==> config.mk <==
export PLATFORM = ihp-sg13g2
export DESIGN_NAME = writeback_arbiter
export DESIGN_NICKNAME = d
export VERILOG_FILES = /design/src/rtl/wb_pkg.sv /design/src/rtl/wb_load_fifo.sv /design/src/rtl/writeback_arbiter.sv
export SDC_FILE = /design/constraint.sdc
export NUM_CORES = 1
export LEC_CHECK = 0
export ABC_AREA = 1
export ABC_CLOCK_PERIOD_IN_PS = 1600
export BUFFER_PORTS_ARGS = -buffer_cell sg13g2_buf_2
export CAP_MARGIN = 20
export CELL_PAD_IN_SITES_DETAIL_PLACEMENT = 0
export CELL_PAD_IN_SITES_GLOBAL_PLACEMENT = 1
export CORE_MARGIN = 20
export CORE_UTILIZATION = 35
export DETAILED_ROUTE_END_ITERATION = 16
export GPL_ROUTABILITY_DRIVEN = 0
export PLACE_DENSITY = 0.62
export RECOVER_POWER = 50
export SLEW_MARGIN = 0
export SYNTH_ARGS = -nofsm -noshare
export SYNTH_HDL_FRONTEND = slang
export SYNTH_SLANG_ARGS = --single-unit
==> constraint.sdc <==
create_clock -name clk -period 1.6 [get_ports clk]
set_clock_uncertainty 0.2 [all_clocks]
set_input_delay 0.16 -clock clk [delete_from_list [all_inputs] [get_ports clk]]
set_output_delay 0.16 -clock clk [all_outputs]
set_load 0.1 [all_outputs]
==> src/rtl/wb_pkg.sv <==
// Shared types and constants for the writeback arbiter and its load FIFO.
// Optional load extension is enabled by defining WB_LOAD_EXT_EN.
package wb_pkg;

    localparam int XLEN       = 32;
    localparam int REG_ADDR_W = 5;

    localparam logic [2:0] F3_LB  = 3'b000;
    localparam logic [2:0] F3_LH  = 3'b001;
    localparam logic [2:0] F3_LW  = 3'b010;
    localparam logic [2:0] F3_LBU = 3'b100;
    localparam logic [2:0] F3_LHU = 3'b101;

    typedef struct packed {
        logic [REG_ADDR_W-1:0] rd;
        logic [XLEN-1:0]       data;
        logic [2:0]            funct3;
        logic [1:0]            byteOff;
    } ld_entry_t;

endpackage

==> src/rtl/wb_load_fifo.sv <==
// Circular buffer holding pending load results; head is read combinationally
// so a pop can register the result in the same cycle.
module wb_load_fifo
    import wb_pkg::*;
#(
    parameter int DEPTH = 4
) (
    input  logic      clk,
    input  logic      rst,
    input  logic      push,
    input  logic      pop,
    input  ld_entry_t wr_entry,
    output ld_entry_t head,
    output logic      full,
    output logic      empty
);

    localparam int AW = $clog2(DEPTH);

    ld_entry_t          mem [DEPTH];
    logic [AW-1:0]      wr_ptr_reg;
    logic [AW-1:0]      rd_ptr_reg;
    logic [AW:0]        count_reg;
    logic               do_push;
    logic               do_pop;

    assign full    = (count_reg == (AW+1)'(DEPTH));
    assign empty   = (count_reg == '0);
    assign do_push = push && !full;
    assign do_pop  = pop && !empty;
    assign head    = mem[rd_ptr_reg];

    // Storage carries no reset: stale entries are never visible past the pointers.
    always_ff @(posedge clk) begin
        if (do_push) begin
            mem[wr_ptr_reg] <= wr_entry;
        end
    end

    always_ff @(posedge clk or posedge rst) begin
        if (rst) begin
            wr_ptr_reg <= '0;
            rd_ptr_reg <= '0;
            count_reg  <= '0;
        end else begin
            if (do_push) begin
                wr_ptr_reg <= wr_ptr_reg + AW'(1);
            end
            if (do_pop) begin
                rd_ptr_reg <= rd_ptr_reg + AW'(1);
            end
            case ({do_push, do_pop})
                2'b10:   count_reg <= count_reg + (AW+1)'(1);
                2'b01:   count_reg <= count_reg - (AW+1)'(1);
                default: count_reg <= count_reg;
            endcase
        end
    end

endmodule

==> src/rtl/writeback_arbiter.sv <==
// Merges ALU and buffered load results onto the register file write port.
// Define WB_LOAD_EXT_EN to extract/extend sub-word loads at pop time.
module writeback_arbiter
    import wb_pkg::*;
#(
    parameter int DEPTH        = 4,
    parameter int STARVE_LIMIT = 4
) (
    input  logic                  clk,
    input  logic                  rst,
    input  logic                  aluValid,
    output logic                  aluReady,
    input  logic [REG_ADDR_W-1:0] aluRd,
    input  logic [XLEN-1:0]       aluData,
    input  logic                  ldValid,
    output logic                  ldReady,
    input  logic [REG_ADDR_W-1:0] ldRd,
    input  logic [XLEN-1:0]       ldData,
    input  logic [2:0]            ldFunct3,
    input  logic [1:0]            ldByteOff,
    output logic                  we,
    output logic [REG_ADDR_W-1:0] wrAddr,
    output logic [XLEN-1:0]       wrData,
    output logic                  ldPending
);

    localparam int CW = $clog2(STARVE_LIMIT + 1);

    ld_entry_t         push_entry;
    ld_entry_t         head;
    logic              fifo_full;
    logic              fifo_empty;
    logic              push;
    logic              pop;
    logic              alu_write;
    logic              force_pop;
    logic [CW-1:0]     starve_reg;
    logic [CW-1:0]     starve_next;
    logic [XLEN-1:0]   load_result;

    wb_load_fifo #(
        .DEPTH(DEPTH)
    ) u_fifo (
        .clk      (clk),
        .rst      (rst),
        .push     (push),
        .pop      (pop),
        .wr_entry (push_entry),
        .head     (head),
        .full     (fifo_full),
        .empty    (fifo_empty)
    );

    // Readies come only from registered state so upstream sees no comb loop.
    assign force_pop = !fifo_empty && (starve_reg == CW'(STARVE_LIMIT));
    assign aluReady  = !force_pop;
    assign ldReady   = !rst && !fifo_full;
    assign ldPending = !fifo_empty;

    assign alu_write = aluValid && aluReady && (aluRd != '0);
    assign pop       = !fifo_empty && !alu_write;
    assign push      = ldValid && ldReady && (ldRd != '0);

    always_comb begin
        starve_next = starve_reg;
        if (fifo_empty || pop) begin
            starve_next = '0;
        end else if (alu_write) begin
            starve_next = starve_reg + CW'(1);
        end
    end

`ifdef WB_LOAD_EXT_EN
    function automatic logic [XLEN-1:0] extend_load(input ld_entry_t e);
        logic [7:0]  b;
        logic [15:0] h;
        b = e.data[{e.byteOff, 3'b000} +: 8];
        h = e.byteOff[1] ? e.data[31:16] : e.data[15:0];
        case (e.funct3)
            F3_LB:   extend_load = {{24{b[7]}}, b};
            F3_LBU:  extend_load = {24'h0, b};
            F3_LH:   extend_load = {{16{h[15]}}, h};
            F3_LHU:  extend_load = {16'h0, h};
            default: extend_load = e.data;
        endcase
    endfunction

    assign push_entry  = '{rd: ldRd, data: ldData, funct3: ldFunct3, byteOff: ldByteOff};
    assign load_result = extend_load(head);
`else
    logic unused_ld_meta;

    assign push_entry     = '{rd: ldRd, data: ldData, funct3: 3'b000, byteOff: 2'b00};
    assign load_result    = head.data;
    assign unused_ld_meta = ^{ldFunct3, ldByteOff, head.funct3, head.byteOff};
`endif

    always_ff @(posedge clk or posedge rst) begin
        if (rst) begin
            we         <= 1'b0;
            wrAddr     <= '0;
            wrData     <= '0;
            starve_reg <= '0;
        end else begin
            starve_reg <= starve_next;
            if (alu_write) begin
                we     <= 1'b1;
                wrAddr <= aluRd;
                wrData <= aluData;
            end else if (pop) begin
                we     <= 1'b1;
                wrAddr <= head.rd;
                wrData <= load_result;
            end else begin
                we <= 1'b0;
            end
        end
    end

endmodule

== Yosys cells after proc, flatten, opt, wreduce, memory -nomap -nowiden ==
Memories as Yosys holds them, arrays and structs flattened.
Index checks and enable logic that the tools add are counted.
Storage, ports and cells
  word-level logic and storage cells: 49
  register bits: 48
  bits in writable memories: 148
  input bits: 83
  output and inout port bits: 41
  memories: 1
Memory list
  u_fifo.mem: words 4, bits a word 37, read ports 1, clocked after Yosys merged registers in 0, wr ports 1, RTL line wb_load_fifo.sv:20  | ld_entry_t mem [DEPTH];
Operators by class
  reductions and logical operators: 21
  add/sub/neg operators: 5
  equality and inequality tests: 4
  mux-type cells: 11
Operators by type and width (count)
  $mux W32: 2
  $mux W5: 2
  $reduce_bool A5 Y1: 2
  $logic_and A1 B1 Y1: 9
  $add A3 B1 Y3 const B: 2
  $eq A3 B3 Y1 const B: 2
  $mux W3: 2
  $pmux W3 S2: 1
  $reduce_bool A2 Y1: 3
  $logic_not A1 Y1: 5
  $add A2 B1 Y2 const B: 2
  $mux W1: 4
  $logic_not A3 Y1: 1
  $sub A3 B1 Y3 const B: 1
  $eq A2 B1 Y1 const B: 1
  $eq A2 B2 Y1 const B: 1
  $logic_or A1 B1 Y1: 1

== Longest topological paths before layout ==
Gate-level depths: netlist (run 1).
  depth after elaboration: 11
  mapped depth: 10
  mapped depth without buffers: 9

== Cells and area by module ==
A second synthesis (run 1) with hierarchy kept.
Unflattened totals
  cell total of the unflattened synthesis: 1138
  area, all modules: 19087.7 µm²
By module, submodules not included
  wb_load_fifo: times used 1, area an instance 15179.5 µm², sequential area each 8573.0 µm², cells an instance 871
  writeback_arbiter: times used 1, area an instance 3908.2 µm², sequential area each 2008.5 µm², cells an instance 267

== Worst setup path after synthesis (run 1) ==
Ideal clock, no wire load.
  path kind: reg2reg
  from: register u_fifo.count_reg[0]
  to: register wrAddr[0]
  stages on the path, launching flop included: 11
  clock period less this slack: 1.826 ns
  buffers on the path: 2
  setup time: 0.128 ns
  required time: 1.272 ns
  arrival time: 1.498 ns
  path slack: -0.226 ns
  cell sequence: dfrbpq_1 > nor2_2 > nand2_2 > nand2_2 > nand2_2 > nor2b_2 > nor2_1 > buf_8 > buf_8 > nand2_1 > nand3_1
On the way
  longest elaborated chain between the ends: 9
  elaborated cells on any way between the ends: 10
  classes of those cells: mux (1); reduce/logical (9)
RTL lines
  from (decl): RTL line wb_load_fifo.sv:23  | logic [AW:0] count_reg;
  from (signal assigned): RTL line wb_load_fifo.sv:53  | 2'b10: count_reg <= count_reg + (AW+1)'(1);
  from (signal assigned): RTL line wb_load_fifo.sv:54  | 2'b01: count_reg <= count_reg - (AW+1)'(1);
  from (signal assigned): RTL line wb_load_fifo.sv:55  | default: count_reg <= count_reg;
  $logic_not A3 Y1 (*): RTL line wb_load_fifo.sv:28  | assign empty = (count_reg == '0);
  $logic_not A1 Y1 (*)
  via ldPending: RTL line writeback_arbiter.sv:24  | output logic ldPending
  $logic_and A1 B1 Y1 (*): RTL line writeback_arbiter.sv:55  | assign force_pop = !fifo_empty && (starve_reg == CW'(STARVE_LIMIT));
  $logic_not A1 Y1 (*): RTL line writeback_arbiter.sv:56  | assign aluReady = !force_pop;
  via aluReady: RTL line writeback_arbiter.sv:12  | output logic aluReady,
  $logic_and A1 B1 Y1 (*) (2 in a row): RTL line writeback_arbiter.sv:60  | assign alu_write = aluValid && aluReady && (aluRd != '0);
  $logic_not A1 Y1: RTL line writeback_arbiter.sv:61  | assign pop = !fifo_empty && !alu_write;
  $logic_and A1 B1 Y1: RTL line writeback_arbiter.sv:61
  $reduce_bool A2 Y1 (no source line)
  to (signal assigned): RTL line writeback_arbiter.sv:108  | wrAddr <= aluRd;
  to (signal assigned): RTL line writeback_arbiter.sv:112  | wrAddr <= head.rd;
  to (decl): RTL line writeback_arbiter.sv:22  | output logic [REG_ADDR_W-1:0] wrAddr,
The timed path passes the listed nets; every way through them passes the cells marked *.
A chain may end at the register's enable or synchronous reset.

== Worst setup path in the final report (run 1) ==
  from: input port ldRd[0]
  to: memory u_fifo.mem[2][9] (netlist name)
On the way
  longest elaborated chain between the ends: 5
RTL lines
  from (decl): RTL line writeback_arbiter.sv:17  | input logic [REG_ADDR_W-1:0] ldRd,
  $reduce_bool A5 Y1: RTL line writeback_arbiter.sv:62  | assign push = ldValid && ldReady && (ldRd != '0);
  $logic_and A1 B1 Y1: RTL line writeback_arbiter.sv:62
  $logic_and A1 B1 Y1: RTL line wb_load_fifo.sv:29  | assign do_push = push && !full;
  $mux W1: RTL line wb_load_fifo.sv:35  | if (do_push) begin
  $mux W1 (not written as such): RTL line wb_load_fifo.sv:36  | mem[wr_ptr_reg] <= wr_entry;
  to (decl): RTL line wb_load_fifo.sv:20
No other way between the ends.

==> key figures, run 1 <==
Route
  – Via-per-instance ratio: 5.12
  – Post-Route WL: 33,800 microns
  – Antenna Violating Nets Remaining: 0
  – DR vias: 7,597
  – Drt wl/cell: 22.8 microns
  – DRC: 0
  – DR pass1 iterations: 4
  – Initial DRC count: 242

Setup path
  – Crit start category: input port
  – Worst reg2reg endpoint: u_fifo.mem[2][13]
  – Endpoint class of the critical path: flop
  – Worst r2r src: u_fifo.count_reg[0]
  – Crit Path Max Fanout: 8
  – R2R depth: 9
  – CP Data Required Time: 1.65 ns
  – Critical path type: in2reg
  – Critical Path AT: 1.53 ns
  – R2r setup slk: 0.12 ns

Cells and area
  – Top flop regs: u_fifo.mem x148, wrData x32, wrAddr x5
  – Commonest non-fill, non-tap cell in the layout: nand2_1
  – # diodes: 0
  – Nets: 1,563
  – Post-layout util: 46.5%
  – Area delta synth->final: 31.1%
  – Non-filler cells, final: 1,483
  – Layout cell share with drive strength beyond 1: 13.1%
  – Commonest cells after routing, fill and taps aside: nand2_1 (287), o21ai_1 (219), dfrbpq_1 (194)
  – Max reg flops: 148
  – Most flop-heavy register: u_fifo.mem

STA
  – Hold Fails Final Rpt: 0
  – Tmin final: 1.49 ns
  – Fin. max-slew vios: 0
  – Fin crit share: 93.0%
  – Highest clock rate: 672 MHz
  – Unrepaired setup endpoints after global routing: false
  – Final worst setup slack: 0.111 ns
  – Pins over their fanout limit: 1
  – Worst hold slack: 0.0860 ns
  – Least-Margin Pin Slew: 0.448 ns
  – Setup violations, final: 0
  – Max_slew headroom: 82.1%

Floorplanning
  – Die Wd: 258 microns
  – Die ar.: 66,700 sq um
  – Boundary Pins: 124
  – Row count: 57
  – Tap cells: 0
  – Initial Util: 35.5%
  – DIE HEIGHT: 258 microns
  – Core area: 47,000 sq um

Clock tree
  – Worst skew pair latency: 0.37 ns
  – Clock sinks: 196
  – H-tree levels: 5
  – CTS tree: built
  – Maximum root-to-sink buffer count: 3
  – Clock Pin Slew Worst Setup and Hold Paths: 0.03 ns
  – Clock Tree Root: buf_8
  – Total CTS buffers: 49

Pwr
  – Worst VDD drop: 17.1 mV
  – Lkg Pwr: 1700 nW
  – Clock share of power: 21.6%
  – Sw Ratio: 30.5%
  – Power, Total: 20.9 mW
  – Net Switching: 6.37 mW
  – Flop pwr share: 49.8%
  – Combinational Power Share: 28.6%
  – Power Dens Cells: 957 nW/um^2
  – Internal power: 14.5 mW

Global route
  – Antenna violations before repair: 0
  – Largest net degree at the start of global routing: 17
  – Vias in the first global route: 8,150
  – Total GRT Usage: 6.80%
  – First-pass GRT wire length: 52,400 microns
  – Global route total overflow: 0

Min path
  – Worst hold path class: reg2reg
  – Min-delay src: u_fifo.mem[0][4]
  – Hold worst-path end: u_fifo.mem[0][4]
  – Cell depth of the worst hold path: 2

Run
  – Max-Cap Viols: 0

Synth
  – Yosys reg bits: 196
  – Synth cell types: 23
  – Yosys warnings: 1
  – Mapped Cells: 1,018
  – Cell Area, Synth: 16,700 sq um
  – Average cell area after synthesis: 16.4 sq um
  – Seq/Total Area, Yosys: 57.6%

Placement
  – Post-DP HPWL: 25,900 microns
  – Number of buffers added on ports: 118
  – Inst Count DP: 1,347
  – Pre-CTS setup slack: 0.0108 ns

Status
  – Outcome: complete, but fails checks
  – Failing checks: max-fanout violations
worst max-delay path by stage:
stage / cells after the start / from / slack (ns) / to
4_1_cts: 9 / u_fifo.count_reg[1] / 0.09 / wrData[12]
3_5_place_dp: 8 / u_fifo.count_reg[0] / 0.01 / u_fifo.mem[3][25]
5_1_grt: 12 / ldRd[0] / 0.003 / u_fifo.mem[1][29]
6_report: 11 / ldRd[0] / 0.11 / u_fifo.mem[2][9]
3_3_place_gp: 10 / ldRd[0] / 0.03 / u_fifo.mem[3][9]
2_1_floorplan: 10 / u_fifo.count_reg[1] / -0.21 / wrAddr[0]
worst max-delay path: stages:
cell and delay [ns]:
dlygate4sd3_1 0.36, buf_2 0.08, nor3_1 0.12, nand3_1 0.12, nor2b_2 0.14, nand3_1 0.06, buf_8 0.10, buf_2 0.15
buf_2 0.15, nand2_1 0.06, o21ai_1 0.04
cell type report:
| class | count | area, sq um |
|---|---|---|
| inverter | 74 | 405 |
| multi-input combinational | 677 | 5650 |
| clock inverter | 4 | 21.8 |
| sequential | 196 | 9610 |
| clock buffer | 50 | 1510 |
| timing repair buffer | 334 | 3570 |
| fill | 2854 | 25100 |
| tie | 148 | 1070 |
timing repair:
action,4_1_cts,5_1_grt
gates resized for setup,1,3
hold endpoints to repair,194,0
pin swaps,0,2
setup buffers,0,3
setup endpoints to repair,1,11
hold buffers,79,0
cells in the mapped netlist:
cell	instances	area share (%)
nor2b_2	3	0.23
buf_1	20	0.87
buf_4	20	1.7
a21oi_1	55	3.0
a21oi_2	1	0.087
nand3_1	44	2.4
xnor2_1	6	0.52
xor2_1	1	0.087
dfrbpq_1	196	58
nand2b_1	3	0.16
nand2_1	288	13
nor2_2	2	0.13
nor3_1	3	0.16
inv_1	73	2.4
buf_8	20	2.8
nor2_1	33	1.4
a22oi_1	14	0.91
inv_2	1	0.044
o21ai_1	219	12
nor2b_1	1	0.054
nand2_2	4	0.26
tiehi	1	0.044
buf_2	10	0.54
cell families (layout without fill, tap and decap cells):
kind of cell | after synthesis | in the layout | synth area share (%)
buffers and inverters | 144 | 462 | 8.42
AND/OR/NAND/NOR | 381 | 381 | 17.4
XOR/XNOR | 7 | 7 | 0.610
other | 1 | 148 | 0.0436
flip-flops | 196 | 196 | 57.6
AO/OA/AOI/OAI | 289 | 289 | 15.9
metal layers:
layer / GRT usage (%) / up-vias / wire, microns
Metal2: 15.9 / 3287 / 17800
Metal5: 0 / - / 0
Metal3: 11.7 / 45 / 15700
Metal4: 0 / 0 / 312
Metal1: - / 4265 / -
power groups by stage:
| stage | Combinational [mW] | Clock [mW] | Sequential (mW) |
|---|---|---|---|
| after global routing | 6.67 | 4.81 | 10.6 |
| final | 5.98 | 4.51 | 10.4 |
| after floorplan | 3.01 | 0 | 11.8 |
| after CTS | 6.19 | 4.59 | 10.4 |
| after global placement | 5.99 | 0 | 10.5 |
| after detailed placement | 6.04 | 0 | 10.5 |
stage by stage:
step                      cell area [sq um]  TNS (ns)
final                                 21800         0
after global routing                  21800         0
after CTS                             22000         0
after detailed placement              19100         0
after global placement                19100         0
after floorplan                       17800     -8.48
Note: power is estimated with default switching activity, not from simulation.
==> inputs of run 2 (changes only) <==
--- a/config.mk
+++ b/config.mk
@@ -11,6 +11,7 @@
 export CAP_MARGIN = 20
 export CELL_PAD_IN_SITES_DETAIL_PLACEMENT = 0
 export CELL_PAD_IN_SITES_GLOBAL_PLACEMENT = 1
+export CORE_ASPECT_RATIO = 2
 export CORE_MARGIN = 20
 export CORE_UTILIZATION = 35
 export DETAILED_ROUTE_END_ITERATION = 16
==> key figures, run 2 (same netlist as run 1, synthesis figures left out) <==
Global route
  – Total GRT Usage: 7.14% (+0.34 points)
  – Largest net degree at the start of global routing: 17 (unchanged)
  – Global route total overflow: 0 (unchanged)
  – Antenna violations before repair: 0 (unchanged)
  – First-pass GRT wire length: 54,300 microns (+3.6%)
  – Vias in the first global route: 8,219 (+0.85%)

Cells and area
  – Commonest cells after routing, fill and taps aside: nand2_1 (285), o21ai_1 (219), dfrbpq_1 (194)
  – Non-filler cells, final: 1,475 (-0.54%)
  – Max reg flops: 148 (unchanged)
  – Post-layout util: 48.4% (+1.9 points)
  – Area delta synth->final: 35.4%
  – Final instance area: 22,600 sq um (+3.3%)
  – Most flop-heavy register: u_fifo.mem
  – Top flop regs: u_fifo.mem x148, wrData x32, wrAddr x5
  – Nets: 1,555 (-0.51%)
  – Layout cell share with drive strength beyond 1: 14.4% (+1.4 points)
  – Commonest non-fill, non-tap cell in the layout: nand2_1
  – Fillers: 2,797 (-2.0%)
  – # diodes: 0 (unchanged)

Placement
  – Post-DP HPWL: 27,000 microns (+4.3%)
  – Pre-CTS setup slack: 0.0562 ns (+0.0454 ns)
  – Number of buffers added on ports: 118 (unchanged)
  – Inst Count DP: 1,344 (-0.22%)
  – Placed Area: 19,100 sq um (about the same)

Floorplanning
  – Die ar.: 67,700 sq um (+1.6%)
  – Boundary Pins: 124 (unchanged)
  – Core area: 46,600 sq um (-0.77%)
  – Initial Util: 35.8% (+0.27 points)
  – DIE HEIGHT: 349 microns (+35%)
  – Die Wd: 194 microns (-25%)
  – Row count: 80 (+40%)
  – Tap cells: 0 (unchanged)

Setup path
  – Top delay family on crit path: buffers and inverters
  – CP Data Required Time: 1.56 ns (-0.09 ns)
  – R2r setup slk: 0.13 ns (about the same)
  – Crit start category: input port
  – Critical path type: in2reg
  – CP peak stage delay: 0.36 ns (about the same)
  – Crit path cell chain: dlygate4sd3_1 > buf_2 > nor3_1 > nand3_1 > nand3_1 > nor2_2 > nand2_1 > buf_4 > buf_1 > nand2_1 > o21ai_1
  – Worst r2r src: u_fifo.count_reg[0]
  – Critical Path AT: 1.49 ns (-0.04 ns)
  – R2R depth: 8 (-1)
  – Endpoint class of the critical path: flop
  – Worst Path Buf+Inv: 4 (-1)
  – Crit Path Max Fanout: 8 (unchanged)
  – Worst reg2reg endpoint: u_fifo.mem[1][3]
  – Critical path's slowest cell: dlygate4sd3_1

STA
  – Fin. max-slew vios: 0 (unchanged)
  – Least-Margin Pin Slew: 0.435 ns (-0.0129 ns)
  – Highest clock rate: 654 MHz (-2.6%)
  – Worst hold slack: 0.0388 ns (-0.0472 ns)
  – Unrepaired setup endpoints after global routing: true
  – Fin crit share: 95.5% (+2.5 points)
  – Pins over their fanout limit: 1 (unchanged)
  – Setup violations, final: 0 (unchanged)
  – Final worst setup slack: 0.0720 ns (-0.0393 ns)
  – Hold Fails Final Rpt: 0 (unchanged)
  – Tmin final: 1.53 ns (+0.0393 ns)
  – Setup_tns: 0 ns (unchanged)
  – Max_slew headroom: 82.7% (+0.52 points)

Route
  – DRT Metal2 WL: 20,200 microns (+14%)
  – Via-per-instance ratio: 5.24 (+2.2%)
  – DR vias: 7,725 (+1.7%)
  – DR pass1 iterations: 4 (unchanged)
  – Antenna Violating Nets Remaining: 0 (unchanged)
  – Drt wl/cell: 23.8 microns (+4.4%)
  – Top routing layer used: Metal4
  – Post-Route WL: 35,100 microns (+3.8%)
  – Initial DRC count: 228 (-5.8%)
  – DR WL Metal4: 218 microns (-30%)
  – DRC: 0 (unchanged)
  – DR WL Metal3: 14,700 microns (-6.6%)

Pwr
  – Internal power: 16.0 mW (+10%)
  – Net Switching: 6.65 mW (+4.5%)
  – Clock share of power: 27.4% (+5.8 points)
  – Flop pwr share: 46.0% (-3.8 points)
  – Lkg Pwr: 1650 nW (-3.1%)
  – Sw Ratio: 29.3% (-1.1 points)
  – Power, Total: 22.7 mW (+8.5%)
  – Combinational Power Share: 26.6% (-2.0 points)
  – Power Dens Cells: 1010 nW/um^2 (+5.0%)
  – Worst VDD drop: 18.4 mV (+7.3%)

Clock tree
  – Clock Pin Slew Worst Setup and Hold Paths: 0.02 ns (about the same)
  – Clock sinks: 196 (unchanged)
  – CTS tree: built
  – Worst skew pair latency: 0.30 ns (-0.07 ns)
  – Clock Tree Root: buf_16
  – Total CTS buffers: 49 (unchanged)
  – Maximum root-to-sink buffer count: 3 (unchanged)
  – H-tree levels: 5 (unchanged)

Min path
  – Min-delay src: rst
  – Hold worst-path end: u_fifo.wr_ptr_reg[1]
  – Cell depth of the worst hold path: 5 (+3)
  – Worst hold path class: in2reg

Status
  – Failing checks: max-fanout violations
  – Outcome: complete, but fails checks

Run
  – Max-Cap Viols: 0 (unchanged)
[run 2: cell count changes in the layout (fill, tap and decap cells not counted), sizes merged]
cell / before / now
buf: 305 / 301
dlygate4sd3: 79 / 75
[run 2: worst register-to-register path, stage delays in order, from the launching register on]
cell and delay, ns:
dfrbpq_2 0.20, nor2_2 0.07, a21oi_2 0.09, nand3_1 0.18, nor2_2 0.13, nand2_1 0.11, buf_4 0.13, buf_1 0.12
o21ai_1 0.10
[run 2: area by class of cell]
class                   instances  area, sq um  area share (%)
clock buffers                  50         2230            9.89
inverters                      74          405            1.79
flip-flops and latches        196         9610            42.6
tie cells                     148         1070            4.76
multi-input cells             677         5670            25.1
repair buffers                326         3550            15.7
clock inverters                 4         21.8          0.0965
[run 2: power groups by stage]
stage          clock [mW]  combinational [mW]  sequential (mW)
2_1_floorplan           0                3.01             11.8
3_3_place_gp            0                6.01             10.5
5_1_grt              6.50                6.72             10.6
3_5_place_dp            0                6.07             10.5
6_report             6.21                6.03             10.4
4_1_cts              6.29                6.21             10.5
[run 2: worst max path at each step]
stage | startpoint | end | cells past startpoint
CTS | u_fifo.count_reg[0] | u_fifo.mem[3][5] | 8
detailed placement | u_fifo.count_reg[0] | u_fifo.mem[3][13] | 8
floorplan | u_fifo.count_reg[1] | wrAddr[0] | 10
global placement | u_fifo.count_reg[0] | u_fifo.mem[3][13] | 8
finish | ldRd[4] | u_fifo.mem[1][3] | 11
global route | u_fifo.count_reg[0] | u_fifo.mem[1][28] | 8
[run 2: repair_timing]
item                                    CTS  global route
endpoints found under the setup margin    0            58
hold buffers                             75             0
resized for setup                         0            12
setup buffers                             0             2
hold endpoints to repair                178             0
[run 2: per-layer routing]
| metal | up-vias | GRT usage [%] |
|---|---|---|
| Metal5 | - | 0 |
| Metal4 | 0 | 0 |
| Metal2 | 3424 | 18.1 |
| Metal3 | 39 | 11.0 |
| Metal1 | 4262 | - |
==> inputs of run 3 (changes only) <==
--- a/config.mk
+++ b/config.mk
@@ -7,7 +7,7 @@
 export LEC_CHECK = 0
 export ABC_AREA = 1
 export ABC_CLOCK_PERIOD_IN_PS = 1600
-export BUFFER_PORTS_ARGS = -buffer_cell sg13g2_buf_2
+export BUFFER_PORTS_ARGS = -buffer_cell sg13g2_buf_1
 export CAP_MARGIN = 20
 export CELL_PAD_IN_SITES_DETAIL_PLACEMENT = 0
 export CELL_PAD_IN_SITES_GLOBAL_PLACEMENT = 1
@@ -16,7 +16,7 @@
 export CORE_UTILIZATION = 35
 export DETAILED_ROUTE_END_ITERATION = 16
 export GPL_ROUTABILITY_DRIVEN = 0
-export PLACE_DENSITY = 0.62
+export PLACE_DENSITY_LB_ADDON = 0.1
 export RECOVER_POWER = 50
 export SLEW_MARGIN = 0
 export SYNTH_ARGS = -nofsm -noshare
==> key figures, run 3 (same netlist as run 1, synthesis figures left out) <==
Status
  – Outcome: complete, but fails checks
  – Failing checks: max-fanout violations

Cells and area
  – # diodes: 0 (unchanged)
  – Post-layout util: 48.1% (-0.27 points)
  – Max reg flops: 148 (unchanged)
  – Top flop regs: u_fifo.mem x148, wrData x32, wrAddr x5
  – Area of the multi-input gates: 5660 sq um (-0.13%)
  – Commonest cells after routing, fill and taps aside: nand2_1 (286), o21ai_1 (219), buf_1 (199)
  – Most flop-heavy register: u_fifo.mem
  – Sequential Area: 9610 sq um (unchanged)
  – Final instance area: 22,400 sq um (-0.56%)
  – Commonest non-fill, non-tap cell in the layout: nand2_1
  – Nets: 1,562 (+0.45%)
  – Non-filler cells, final: 1,482 (+0.47%)
  – Layout cell share with drive strength beyond 1: 8.23% (-6.2 points)
  – Fillers: 2,783 (-0.50%)
  – Area delta synth->final: 34.6%

Route
  – DR pass1 iterations: 4 (unchanged)
  – Drt wl/cell: 23.7 microns (-0.40%)
  – DR vias: 7,691 (-0.44%)
  – DRT Metal2 WL: 20,400 microns (+0.85%)
  – DR WL Metal4: 112 microns (-49%)
  – Initial DRC count: 192 (-16%)
  – DR WL Metal3: 14,700 microns (-0.27%)
  – DRC: 0 (unchanged)
  – Via-per-instance ratio: 5.19 (-0.91%)
  – Top routing layer used: Metal4
  – Post-Route WL: 35,100 microns (about the same)
  – Antenna Violating Nets Remaining: 0 (unchanged)

Setup path
  – Crit start category: input port
  – Setup crit start: ldRd[0]
  – CP Data Required Time: 1.56 ns (about the same)
  – CP endpoint: u_fifo.mem[2][26]
  – Critical Path AT: 1.47 ns (-0.02 ns)
  – Crit Path Max Fanout: 7 (-1)
  – R2R depth: 6 (-2)
  – Worst r2r src: u_fifo.count_reg[0]
  – Critical path type: in2reg
  – Worst reg2reg endpoint: u_fifo.wr_ptr_reg[1]
  – R2r setup slk: 0.15 ns (+0.02 ns)
  – Endpoint class of the critical path: flop

STA
  – Setup violations, final: 0 (unchanged)
  – Least-Margin Pin Slew: 0.445 ns (+0.00981 ns)
  – Highest clock rate: 661 MHz (+0.94%)
  – Hold Fails Final Rpt: 0 (unchanged)
  – Fin crit share: 94.6% (-0.89 points)
  – Tmin final: 1.51 ns (-0.0143 ns)
  – Pins over their fanout limit: 1 (unchanged)
  – Unrepaired setup endpoints after global routing: true
  – Fin. max-slew vios: 0 (unchanged)
  – Max_slew headroom: 82.3% (-0.39 points)

Floorplanning
  – Die Wd: 194 microns (unchanged)
  – DIE HEIGHT: 349 microns (unchanged)
  – Core area: 46,600 sq um (unchanged)
  – Boundary Pins: 124 (unchanged)
  – Initial Util: 35.8% (unchanged)
  – Row count: 80 (unchanged)
  – Die ar.: 67,700 sq um (unchanged)
  – Tap cells: 0 (unchanged)

Global route
  – First-pass GRT wire length: 54,600 microns (+0.46%)
  – Antenna violations before repair: 0 (unchanged)
  – Total GRT Usage: 7.14% (about the same)
  – Largest net degree at the start of global routing: 17 (unchanged)
  – Vias in the first global route: 8,271 (+0.63%)
  – Global route total overflow: 0 (unchanged)

Placement
  – Inst Count DP: 1,345 (+0.074%)
  – Placed Area: 18,900 sq um (-1.4%)
  – Post-DP HPWL: 27,100 microns (+0.24%)
  – Number of buffers added on ports: 118 (unchanged)

Clock tree
  – Worst skew pair latency: 0.29 ns (about the same)
  – Maximum root-to-sink buffer count: 3 (unchanged)
  – Clock sinks: 196 (unchanged)
  – Total CTS buffers: 49 (unchanged)
  – Clock Pin Slew Worst Setup and Hold Paths: 0.02 ns (about the same)
  – H-tree levels: 5 (unchanged)
  – CTS tree: built
  – Clock Tree Root: buf_16

Min path
  – Worst hold path class: in2reg
  – Min-delay src: ldRd[2]

Run
  – Max-Cap Viols: 0 (unchanged)

Pwr
  – Lkg Pwr: 1660 nW (+0.58%)
  – Worst VDD drop: 14.1 mV (-23%)
  – Power Dens Cells: 1010 nW/um^2 (+0.39%)
==> run 3: changes by cell type in the layout (fill, tap and decap cells not counted), sizes merged <==
cell	previous run	this run
dlygate4sd3	75	79
buf	301	304
==> run 3: through the flow <==
stage | power, mW | hold slack [ns] | setup TNS (ns) | setup slack (ns)
after floorplan | 14.8 | 0.0572 | -8.48 | -0.213
after global placement | 16.3 | 0.0755 | 0 | 0.0460
after detailed placement | 16.4 | 0.0791 | 0 | 0.0347
after CTS | 22.8 | 0.00606 | 0 | 0.0451
after global routing | 23.8 | 0.0118 | -0.000845 | -0.000845
final | 22.6 | 0.0346 | 0 | 0.0863
==> run 3: layer usage <==
metal | global-route usage, % | vias up
Metal1 | - | 4279
Metal2 | 18.2 | 3390
Metal3 | 10.9 | 22
Metal4 | 0 | 0
Metal5 | 0 | -
==> run 3: what timing repair did <==
item,CTS,global route
endpoints found under the hold margin,181,1
hold buffers,78,1
setup endpoints to repair,0,68
setup buffers,0,4
resized for setup,0,9
==> run 3: how the worst min path moves through the flow <==
stage,end,slack (ns),depth (start not counted)
4_1_cts,wrAddr[3],0.006,3
5_1_grt,u_fifo.mem[0][34],0.01,4
2_1_floorplan,starve_reg[0],0.06,1
6_report,u_fifo.mem[0][34],0.03,4
3_5_place_dp,starve_reg[0],0.08,1
3_3_place_gp,starve_reg[0],0.08,1
==> run 3: cell type report <==
cell class              instances  share of cell area, %
tie cells                     148                   4.79
repair buffers                333                   15.3
clock inverters                 4                 0.0971
inverters                      74                   1.80
multi-input cells             677                   25.3
flip-flops and latches        196                   42.8
clock buffers                  50                   9.94
==> run 3: critical path, cell delays in order <==
cell and delay [ns]:
dlygate4sd3_1 0.36, buf_1 0.08, nor3_1 0.11, nand3_1 0.12, nor2b_2 0.14, nand3_1 0.07, buf_8 0.11, buf_4 0.11
buf_2 0.12, nand2_1 0.06, o21ai_1 0.05
==> run 3: power breakdown <==
group / internal (mW) / switching (mW) / total, mW
clock network: 4.45 / 1.77 / 6.22
logic: 1.80 / 4.16 / 5.96
registers: 9.73 / 0.723 / 10.5
total: 16.0 / 6.66 / 22.6
